==> src/rtl/leds_racer_pkg.sv <==
// Shared definitions for the racer LED strip: player ids, player colours (GRB)
// and the frame sequencer state encoding.
package leds_racer_pkg;

   localparam logic [1:0] PLAYER_GREEN  = 2'd0;
   localparam logic [1:0] PLAYER_RED    = 2'd1;
   localparam logic [1:0] PLAYER_BLUE   = 2'd2;
   localparam logic [1:0] PLAYER_YELLOW = 2'd3;

   localparam logic [23:0] COLOUR_GREEN  = 24'hFF0000;
   localparam logic [23:0] COLOUR_RED    = 24'h00FF00;
   localparam logic [23:0] COLOUR_BLUE   = 24'h0000FF;
   localparam logic [23:0] COLOUR_YELLOW = 24'hFFFF00;

   typedef enum logic [1:0] {
      ST_IDLE  = 2'd0,
      ST_FETCH = 2'd1,
      ST_SEND  = 2'd2,
      ST_LATCH = 2'd3
   } state_t;

   function automatic logic [23:0] player_colour(input logic [1:0] id);
      logic [23:0] c;
      case (id)
         PLAYER_GREEN:  c = COLOUR_GREEN;
         PLAYER_RED:    c = COLOUR_RED;
         PLAYER_BLUE:   c = COLOUR_BLUE;
         PLAYER_YELLOW: c = COLOUR_YELLOW;
         default:       c = 24'h000000;
      endcase
      return c;
   endfunction

endpackage

==> src/rtl/leds_frame_scheduler_if.sv <==
// Pixel stream towards the WS2812 bit encoder. A pixel transfers on a cycle with
// pixel_valid & pixel_ready; once raised, pixel_valid and pixel_grb stay stable until that transfer.
interface leds_frame_scheduler_if;

   logic        pixel_valid;
   logic [23:0] pixel_grb;
   logic        pixel_ready;

   modport master (output pixel_valid, output pixel_grb, input pixel_ready);
   modport slave  (input pixel_valid, input pixel_grb, output pixel_ready);

endinterface

==> src/rtl/leds_pixel_arbiter.sv <==
// Combinational colour pick for one LED: among enabled players sitting on idx,
// the first one found scanning ids prio, prio+1, .. (mod 4) wins.
module leds_pixel_arbiter
   import leds_racer_pkg::*;
#(
   parameter int POS_W   = 7,
   parameter int MAX_POS = 109
) (
   input  logic [POS_W-1:0]      idx,
   input  logic [3:0][POS_W-1:0] pos,
   input  logic [3:0]            en,
   input  logic [1:0]            prio,
   output logic [23:0]           grb
);

   logic [3:0] cand;

   always_comb begin
      cand = '0;
      for (int p = 0; p < 4; p++) begin
         cand[p] = en[p] && (pos[p] == idx) && (pos[p] <= POS_W'(MAX_POS));
      end
   end

   // Rotating start point makes overlapping players alternate colour per frame.
   always_comb begin
      logic       found;
      logic [1:0] id;
      grb   = 24'h000000;
      found = 1'b0;
      id    = prio;
      for (int k = 0; k < 4; k++) begin
         id = prio + 2'(k);
         if (!found && cand[id]) begin
            grb   = player_colour(id);
            found = 1'b1;
         end
      end
   end

endmodule

==> src/rtl/leds_frame_scheduler.sv <==
// Frame sequencer for the racer LED strip: snapshots player positions, streams
// one GRB pixel per LED to the encoder, then holds the strip latch gap.
module leds_frame_scheduler
   import leds_racer_pkg::*;
#(
   parameter int MAX_POS       = 109,
   parameter int LATCH_CLK_CNT = 2500,
   parameter int POS_W         = 7
) (
   input  logic                clk,
   input  logic                reset,
   input  logic                update_frame,
   input  logic [3:0]          player_en,
   input  logic [POS_W-1:0]    pos_green,
   input  logic [POS_W-1:0]    pos_red,
   input  logic [POS_W-1:0]    pos_blue,
   input  logic [POS_W-1:0]    pos_yellow,
   leds_frame_scheduler_if.master pix,
   output logic                busy,
   output logic                frame_done,
   output logic                tp_update_frame,
   output state_t              dbg_state
);

   localparam int CNT_W = (LATCH_CLK_CNT < 2) ? 1 : $clog2(LATCH_CLK_CNT);
   localparam logic [CNT_W-1:0] CNT_LAST = CNT_W'(LATCH_CLK_CNT - 1);
   localparam logic [POS_W-1:0] IDX_LAST = POS_W'(MAX_POS);

   state_t               state_q, state_d;
   logic [POS_W-1:0]     idx_q, idx_d;
   logic [CNT_W-1:0]     cnt_q, cnt_d;
   logic                 pending_q, pending_d;
   logic [1:0]           prio_q, prio_d;
   logic [3:0][POS_W-1:0] snap_pos_q, snap_pos_d;
   logic [3:0]           snap_en_q, snap_en_d;
   logic                 pixel_valid_q, pixel_valid_d;
   logic [23:0]          pixel_grb_q, pixel_grb_d;
   logic                 tp_q, tp_d;

   logic        handshake, latch_end, restart, start;
   logic [23:0] arb_grb;

   assign handshake = (state_q == ST_SEND) && pixel_valid_q && pix.pixel_ready;
   assign latch_end = (state_q == ST_LATCH) && (cnt_q == CNT_LAST);
   // A request in the frame_done cycle is treated exactly like a pending one.
   assign restart   = latch_end && (pending_q || update_frame);
   assign start     = ((state_q == ST_IDLE) && update_frame) || restart;

   leds_pixel_arbiter #(.POS_W(POS_W), .MAX_POS(MAX_POS)) u_arbiter (
      .idx  (idx_q),
      .pos  (snap_pos_q),
      .en   (snap_en_q),
      .prio (prio_q),
      .grb  (arb_grb)
   );

   always_ff @(posedge clk or negedge reset) begin
      if (!reset) begin
         state_q       <= ST_IDLE;
         idx_q         <= '0;
         cnt_q         <= '0;
         pending_q     <= 1'b0;
         prio_q        <= 2'd0;
         snap_pos_q    <= '0;
         snap_en_q     <= '0;
         pixel_valid_q <= 1'b0;
         pixel_grb_q   <= '0;
         tp_q          <= 1'b0;
      end else begin
         state_q       <= state_d;
         idx_q         <= idx_d;
         cnt_q         <= cnt_d;
         pending_q     <= pending_d;
         prio_q        <= prio_d;
         snap_pos_q    <= snap_pos_d;
         snap_en_q     <= snap_en_d;
         pixel_valid_q <= pixel_valid_d;
         pixel_grb_q   <= pixel_grb_d;
         tp_q          <= tp_d;
      end
   end

   always_comb begin
      state_d = state_q;
      case (state_q)
         ST_IDLE:  if (update_frame) state_d = ST_FETCH;
         ST_FETCH: state_d = ST_SEND;
         ST_SEND:  if (handshake) state_d = (idx_q == IDX_LAST) ? ST_LATCH : ST_FETCH;
         ST_LATCH: if (latch_end) state_d = restart ? ST_FETCH : ST_IDLE;
         default:  state_d = ST_IDLE;
      endcase
   end

   always_comb begin
      idx_d         = idx_q;
      cnt_d         = cnt_q;
      pending_d     = pending_q;
      prio_d        = prio_q;
      snap_pos_d    = snap_pos_q;
      snap_en_d     = snap_en_q;
      pixel_valid_d = pixel_valid_q;
      pixel_grb_d   = pixel_grb_q;
      tp_d          = start;

      if ((state_q != ST_IDLE) && update_frame) pending_d = 1'b1;

      case (state_q)
         ST_FETCH: begin
            pixel_grb_d   = arb_grb;
            pixel_valid_d = 1'b1;
         end
         ST_SEND: begin
            if (handshake) begin
               pixel_valid_d = 1'b0;
               if (idx_q == IDX_LAST) cnt_d = '0;
               else                   idx_d = idx_q + 1'b1;
            end
         end
         ST_LATCH: begin
            pixel_valid_d = 1'b0;
            cnt_d         = cnt_q + 1'b1;
            if (latch_end) begin
               cnt_d  = '0;
               prio_d = prio_q + 2'd1;
            end
         end
         default: ;
      endcase

      // Frame start takes a tear-free snapshot and consumes any pending request.
      if (start) begin
         snap_pos_d = {pos_yellow, pos_blue, pos_red, pos_green};
         snap_en_d  = player_en;
         idx_d      = '0;
         pending_d  = 1'b0;
      end
   end

   always_comb begin
      busy            = (state_q != ST_IDLE);
      frame_done      = latch_end;
      tp_update_frame = tp_q;
      dbg_state       = state_q;
      pix.pixel_valid = pixel_valid_q;
      pix.pixel_grb   = pixel_grb_q;
   end

endmodule
==> src/flat_wrapper.sv <==
// flat-port wrapper written by rule: the top's interface ports become plain ports
module leds_frame_scheduler_flat import leds_racer_pkg::*;
#(
   parameter int MAX_POS       = 109,
   parameter int LATCH_CLK_CNT = 2500,
   parameter int POS_W         = 7
)
  (clk, reset, update_frame, player_en, pos_green, pos_red, pos_blue, pos_yellow, busy, frame_done, tp_update_frame, dbg_state, pix_pixel_valid, pix_pixel_grb, pix_pixel_ready);
  leds_frame_scheduler_if pix_i ();
  input  logic clk;
  input  logic reset;
  input  logic update_frame;
  input  logic [3:0] player_en;
  input  logic [POS_W-1:0] pos_green;
  input  logic [POS_W-1:0] pos_red;
  input  logic [POS_W-1:0] pos_blue;
  input  logic [POS_W-1:0] pos_yellow;
  output logic busy;
  output logic frame_done;
  output logic tp_update_frame;
  output state_t dbg_state;
  output wire logic [$bits(pix_i.pixel_valid)-1:0] pix_pixel_valid;
  output wire logic [$bits(pix_i.pixel_grb)-1:0] pix_pixel_grb;
  input wire logic [$bits(pix_i.pixel_ready)-1:0] pix_pixel_ready;
  assign pix_pixel_valid = pix_i.pixel_valid;
  assign pix_pixel_grb = pix_i.pixel_grb;
  assign pix_i.pixel_ready = pix_pixel_ready;
  leds_frame_scheduler #(.MAX_POS(MAX_POS), .LATCH_CLK_CNT(LATCH_CLK_CNT), .POS_W(POS_W)) u_core (.clk(clk), .reset(reset), .update_frame(update_frame), .player_en(player_en), .pos_green(pos_green), .pos_red(pos_red), .pos_blue(pos_blue), .pos_yellow(pos_yellow), .pix(pix_i), .busy(busy), .frame_done(frame_done), .tp_update_frame(tp_update_frame), .dbg_state(dbg_state));
endmodule
==> config.mk <==
export PLATFORM = asap7
export DESIGN_NAME = leds_frame_scheduler_flat
export DESIGN_NICKNAME = d
export VERILOG_FILES = /design/src/rtl/leds_racer_pkg.sv /design/src/rtl/leds_frame_scheduler_if.sv /design/src/rtl/leds_pixel_arbiter.sv /design/src/rtl/leds_frame_scheduler.sv /design/src/flat_wrapper.sv
export SDC_FILE = /design/constraint.sdc
export NUM_CORES = 1
export LEC_CHECK = 0
export BUFFER_PORTS_ARGS = -buffer_cell BUFx4_ASAP7_75t_R
export CORE_ASPECT_RATIO = 1.1
export CORE_MARGIN = 0.75
export CORE_UTILIZATION = 54
export CORNER = BC
export DETAILED_ROUTE_END_ITERATION = 7
export PLACE_DENSITY = 0.79
export SLEW_MARGIN = 15
export SYNTH_ARGS = -nofsm -noshare
export SYNTH_HDL_FRONTEND = slang
export SYNTH_HIERARCHICAL = 1
export SYNTH_MINIMUM_KEEP_SIZE = 0
export SYNTH_SLANG_ARGS = --single-unit
==> constraint.sdc <==
# times in ps, capacitances in fF
create_clock -name clk -period 270 [get_ports clk]
set_clock_uncertainty 10 [all_clocks]
set_input_delay 13.5 -clock clk [delete_from_list [all_inputs] [get_ports clk]]
set_output_delay 13.5 -clock clk [all_outputs]
set_load 0.5 [all_outputs]
==> results of run 1 <==
-- placed cells by master, fill, tap and decap left out, types with 15 or more instances in the layout --
cell type / n
AND3x1: 46
AO21x1: 62
BUFx2: 72
BUFx4: 74
DFFASRHQNx1: 82
INVx1: 80
NOR2x1: 29
OR3x1: 15
TIEHIx1: 82
XNOR2x2: 15
XOR2x2: 16
-- area by class of cell --
type,count,share of cell area
inverter,85,0.0443
sequential,82,0.360
clock inverter,2,0.00169
tie,82,0.0416
clock buffer,12,0.0162
tap,86,0.0291
multi-input combinational,290,0.357
timing repair buffer,148,0.150
-- cell usage after synthesis, drive strengths merged --
| cell | count |
|---|---|
| OR3 | 15 |
| NOR2 | 29 |
| OR2 | 5 |
| OA211 | 10 |
| AO32 | 1 |
| XNOR2 | 16 |
| NOR3 | 2 |
| AO31 | 2 |
| AND3 | 47 |
| AND2 | 8 |
| OAI21 | 11 |
| OA33 | 1 |
| XOR2 | 20 |
| OR5 | 7 |
| AOI211 | 2 |
| DFFASRHQN | 82 |
| BUF | 42 |
| OA31 | 2 |
| OA21 | 9 |
| OR4 | 9 |
| AND4 | 9 |
| AND5 | 2 |
| NAND2 | 12 |
| AO21 | 62 |
| AOI21 | 9 |
| TIEHI | 1 |
| INV | 85 |
-- flip-flops by register name (all words and copies together), names as in the netlist --
register                cells
u_core/pix.pixel_valid      1
u_core/snap_en_q            4
u_core/cnt_q               12
u_core/pending_q            1
u_core/prio_q               2
u_core/idx_q                7
u_core/dbg_state            2
u_core/snap_pos_q          28
u_core/tp_update_frame      1
u_core/pix.pixel_grb       24
-- kinds of logic after synthesis --
kind of cell | share of synthesized area
buffers and inverters | 0.106
and+or+nand+nor | 0.196
xor gates and xnor gates | 0.0844
AOI/OAI and AO/OA | 0.164
DFF | 0.449
other | 0.000632
-- tightest hold or removal path: cells and delay by family --
| kind | cells | cell delay, ps |
|---|---|---|
| buf+inv | 3 | 56 |
-- power by group through the flow --
| stage | Sequential, W | Combinational, W | Clock [W] |
|---|---|---|---|
| final | 0.000261 | 0.0000872 | 0.000278 |
| after global routing | 0.000261 | 0.0000912 | 0.000292 |
| after CTS | 0.000262 | 0.0000859 | 0.000281 |
| after detailed placement | 0.000269 | 0.0000636 | 0 |
| after global placement | 0.000269 | 0.0000631 | 0 |
| after floorplan | 0.000270 | 0.0000324 | 0 |
-- through the flow --
stage                     power [W]  instances  setup WS, ps
after floorplan            0.000302        581         0.478
after global placement     0.000332        702          21.9
after detailed placement   0.000333        702          17.0
after CTS                  0.000628        787          13.5
after global routing       0.000644        787          5.84
final                      0.000627        787          13.2
-- metal layers --
metal	up-vias	routed length (µm)	track usage
M1	1937	-	-
M2	2703	428	0.215
M3	345	694	0.219
M4	57	130	0.0181
M5	0	46	0.0358
M6	0	0	0
M7	-	0	0
-- worst paths after layout --
path | start | endpoint | slack, ps | cells after the start
max in group asynchronous | reset | u_core/cnt_q[1] | 202 | 4
min | reset | u_core/cnt_q[2] | -5 | 3
max | u_core/idx_q[4] | u_core/pix.pixel_grb[20] | 13 | 7
min in group clk | pos_green[3] | u_core/snap_pos_q[3] | 4 | 5
min reg2reg | u_core/pending_q | u_core/pending_q | 32 | 1
max reg2reg | u_core/idx_q[4] | u_core/pix.pixel_grb[20] | 13 | 7
-- timing repair --
action                    in CTS  in global routing
setup buffers                  0                  0
hold buffers                  71                  0
hold endpoints to repair     119                  0
==> flow_metrics.py, run 1 <==
metrics = {
    "outcome": {
        "status": "finished, violations left",
        "violations": "negative hold slack",
    },
    "detailed_routing": {
        "wl_per_cell_um": 1.65,
        "dr.pass1.iters": 4,
        "drc": 0,
        "drtAntennaViolNets": 0,
        "via_per_inst": 6.41,
        "drt_iter0_drc": 146,
        "drt_wl_total_um": 1300,
        "via_count": 5042,
    },
    "cells_and_area": {
        "layout-drive-gt1-share": 0.340,
        "multi_input_area_um2": 30.8,
        "syn_to_final_growth_pct": 24.6,
        "antenna_cells": 0,
        "fill_cells": 618,
        "fin_area_um2": 86.3,
        "utilization": 0.692,
        "final_net_count": 734,
        "regArea_um2": 31.1,
    },
    "setup_path": {
        "crit_path_start_kind": "flop",
        "cp_slowest_stage_delay_ps": 53,
        "cp.required_ps": 293,
        "crit_buf_inv": 1,
        "arrival_ps": 280,
        "critPathKind": "reg -> reg",
        "critPathTopFamily": "compound AO/OA/AOI/OAI gates",
        "cpMaxStageDelayCell": "DFFASRHQNx1",
        "endpoint_kind": "flop",
        "cp_max_fo": 8,
        "path_cells": "INVx2 > XOR2x2 > OR4x1 > OR5x1 > OA211x2 > AOI21x1 > AO21x1",
    },
    "power": {
        "power.share.clock": 0.444,
        "internal-power_w": 0.000437,
        "ir_drop_mv": 6.33,
        "comb_power_share": 0.139,
        "cellLeakagePower_nw": 47.6,
        "p_switching_w": 0.000190,
        "switching_share": 0.303,
        "power_frac_seq": 0.417,
        "powerDensity_mw_per_mm2": 7270,
    },
    "floorplan": {
        "initial_core_util": 0.555,
        "rows": 43,
        "die_h_um": 13.4,
        "num_io_pins": 66,
        "die-area_um2": 164,
        "die_x_um": 12.3,
        "core_um2": 125,
    },
    "place": {
        "placed_cell_area_um2": 79.6,
        "numPortBuffers": 65,
        "dp_hpwl_um": 917,
        "globalplace.congestion": 0.603,
    },
    "timing": {
        "finalMaxSlewViolations": 0,
        "setup_viol": 0,
        "hold_viol": 2,
        "tightest_slew_ps": 183,
        "setup_tns_ps": 0,
        "hold_ws_ps": -5.29,
        "fmax_mhz": 3890,
        "max_slew_margin": 0.428,
        "layout_min_cycle_time_ps": 257,
        "rsz0062_at_grt": "no",
        "timing.final.crit_share": 0.951,
    },
    "clock_network": {
        "clock_latency_ps": 47,
        "cts_resized": 0,
        "cts_buffers": 9,
        "cts_root_buffer": "BUFx4",
        "cts_buffer_depth": 2,
        "ctsHtreeMaxLevel": 3,
        "cts_tree": "done",
        "cts_sinks": 82,
        "clk_pin_slew_ps": 18,
    },
    "grt": {
        "grt_overflow_total": 0,
        "grt_pass1_vias": 4845,
        "grt_max_degree": 71,
        "grt_pass1_wl_um": 2150,
        "grt_use_total": 0.100,
    },
    "synth": {
        "ys_types": 38,
        "yosys_warnings": 34,
        "synthTopCellsByArea": "DFFASRHQNx1 (45%), AO21x1 (7.8%), AND3x1 (5.8%)",
        "synth_top_area_share": 0.449,
        "syn_inst": 500,
        "yosysSeqAreaShare": 0.449,
        "syn-mean-instance-area_um2": 0.139,
        "syn-cell-area_um2": 69.3,
        "yosys_register_bits": 82,
        "synth_top_area_cell": "DFFASRHQNx1",
    },
    "job": {
        "maxCapViolations": 0,
    },
    "min_path": {
        "hold_path.class": "in -> async",
    },
}
Note: power is estimated with default switching activity, not from simulation.
==> run 2, diff against run 1 <==
--- a/config.mk
+++ b/config.mk
@@ -19,2 +19,3 @@
 export SYNTH_MINIMUM_KEEP_SIZE = 0
 export SYNTH_SLANG_ARGS = --single-unit
+export TNS_END_PERCENT = 5
==> constraint.sdc (replaced) <==
# times in ps, capacitances in fF
create_clock -name clk -period 270 [get_ports clk]
set_clock_uncertainty 10 [all_clocks]
set_input_delay 40.5 -clock clk [delete_from_list [all_inputs] [get_ports clk]]
set_output_delay 40.5 -clock clk [all_outputs]
set_load 0.5 [all_outputs]
==> flow_metrics.py, run 2 (synthesized netlist as in run 1, its figures left out) <==
metrics = {
    "outcome": {
        "status": "finished, final reports clean",
    },
    "min_path": {
        "hold_path.class": "in -> reg",
        "holdPathStages": 3,
    },
    "detailed_routing": {
        "drt_wl_total_um": 1230,
        "dr.pass1.iters": 4,
        "drtAntennaViolNets": 0,
        "via_per_inst": 6.60,
        "drt_iter0_drc": 134,
        "drc": 0,
        "wl_per_cell_um": 1.72,
        "via_count": 4732,
    },
    "timing": {
        "hold_viol": 0,
        "tightest_slew_ps": 179,
        "setup_viol": 0,
        "timing.final.crit_share": 0.952,
        "setup_tns_ps": 0,
        "fmax_mhz": 3890,
        "layout_min_cycle_time_ps": 257,
        "rsz0062_at_grt": "no",
        "finalMaxSlewViolations": 0,
        "max_slew_margin": 0.441,
    },
    "cells_and_area": {
        "fill_cells": 661,
        "largest_reg_flops": 28,
        "antenna_cells": 0,
        "syn_to_final_growth_pct": 17.3,
        "final_net_count": 664,
        "final_cell_mix": "DFFASRHQNx1 (82), TIEHIx1 (82), INVx1 (80)",
        "layout-drive-gt1-share": 0.266,
        "largest-register": "u_core/snap_pos_q",
        "final_cells": 717,
    },
    "setup_path": {
        "crit_path_start_kind": "flop",
        "path_cells": "INVx1 > XOR2x1 > OR4x1 > OR5x1 > OA211x2 > AOI21x1 > AO21x1",
        "reg2reg_depth": 7,
        "cpMaxStageDelayCell": "DFFASRHQNx1",
        "critPathKind": "reg -> reg",
        "arrival_ps": 280,
        "endpoint_kind": "flop",
        "cp_max_fo": 8,
        "reg2reg_slack_ps": 13,
        "cp.required_ps": 293,
        "cp_slowest_stage_delay_ps": 45,
    },
    "grt": {
        "grt_use_total": 0.0942,
        "grt_max_degree": 83,
        "gr-usage-m2": 0.203,
        "m3_usage": 0.202,
        "grt_overflow_total": 0,
        "grt_pass1_wl_um": 2010,
        "m4_usage": 0.0181,
        "top_usage_layer": "M2",
        "grt_pass1_vias": 4402,
    },
    "clock_network": {
        "cts_sinks": 82,
        "ctsHtreeMaxLevel": 3,
        "clock_latency_ps": 47,
        "cts_buffer_depth": 2,
        "cts_resized": 0,
        "cts_root_buffer": "BUFx4",
        "cts_buffers": 9,
        "cts_tree": "done",
        "clk_pin_slew_ps": 18,
    },
    "power": {
        "internal-power_w": 0.000420,
        "ir_drop_mv": 4.37,
        "comb_power_share": 0.107,
        "powerDensity_mw_per_mm2": 7450,
        "power_frac_seq": 0.432,
        "p_switching_w": 0.000185,
        "switching_share": 0.306,
        "cellLeakagePower_nw": 44.6,
        "power.share.clock": 0.461,
    },
    "place": {
        "numPortBuffers": 65,
        "dp.cells": 702,
        "globalplace.congestion": 0.603,
        "dp_hpwl_um": 917,
    },
    "floorplan": {
        "core_um2": 125,
        "initial_core_util": 0.555,
        "num_io_pins": 66,
        "rows": 43,
        "die-area_um2": 164,
        "die_x_um": 12.3,
        "die_h_um": 13.4,
    },
    "job": {
        "maxCapViolations": 0,
    },
}
==> run 2: critical path: cells and delay by family (launching register included) <==
| family | cells | cell delay, ps |
|---|---|---|
| buf+inv | 1 | 27 |
| xor+xnor | 1 | 24 |
| flops | 1 | 45 |
| compound gates | 3 | 67 |
| simple gates | 2 | 69 |
==> run 2: final timing paths <==
kind | start | end
min in group asynchronous | reset | u_core/cnt_q[7]
hold reg to reg | u_core/pending_q | u_core/pending_q
setup reg to reg | u_core/idx_q[6] | u_core/pix.pixel_grb[20]
setup / recovery | u_core/idx_q[6] | u_core/pix.pixel_grb[20]
max in group asynchronous | reset | u_core/snap_pos_q[8]
hold / removal | update_frame | u_core/pending_q
==> run 2: cell type report <==
type	count	area (µm²)	area share
Tie cell	82	3.59	0.0442
Timing Repair Buffer	78	7.87	0.0969
Clock inverter	2	0.146	0.00180
Inverter	85	3.82	0.0470
Sequential cell	82	31.1	0.383
Clock buffer	12	1.40	0.0172
Tap cell	86	2.51	0.0309
Multi-Input combinational cell	290	30.8	0.379
==> run 2: power groups by stage <==
stage	clock, W	combinational (W)	sequential, W
floorplan	0	0.0000324	0.000270
global placement	0	0.0000631	0.000269
detailed placement	0	0.0000636	0.000269
CTS	0.000281	0.0000637	0.000262
global route	0.000292	0.0000678	0.000261
finish	0.000279	0.0000647	0.000261
==> run 2: what timing repair did <==
item / 4_1_cts / 5_1_grt
hold buffers: 0 / 1
hold endpoints to repair: 0 / 1
setup buffers: 0 / 0
==> run 2: layer usage <==
layer	up-vias	wire length, µm
M6	0	0
M5	0	52
M3	288	648
M7	-	0
M4	51	108
M2	2594	423
M1	1799	-
==> run 2: through the flow <==
step	util	hold slack [ps]	worst slack, ps	total power, W	cell area, µm²
floorplan	-	13.6	0.478	0.000302	72.8
global placement	0.638	30.9	21.9	0.000332	79.6
detailed placement	0.638	31.7	17.0	0.000333	79.6
CTS	0.650	2.79	13.5	0.000606	81.1
global route	0.651	2.86	5.85	0.000621	81.2
finish	0.651	4.31	12.9	0.000605	81.2
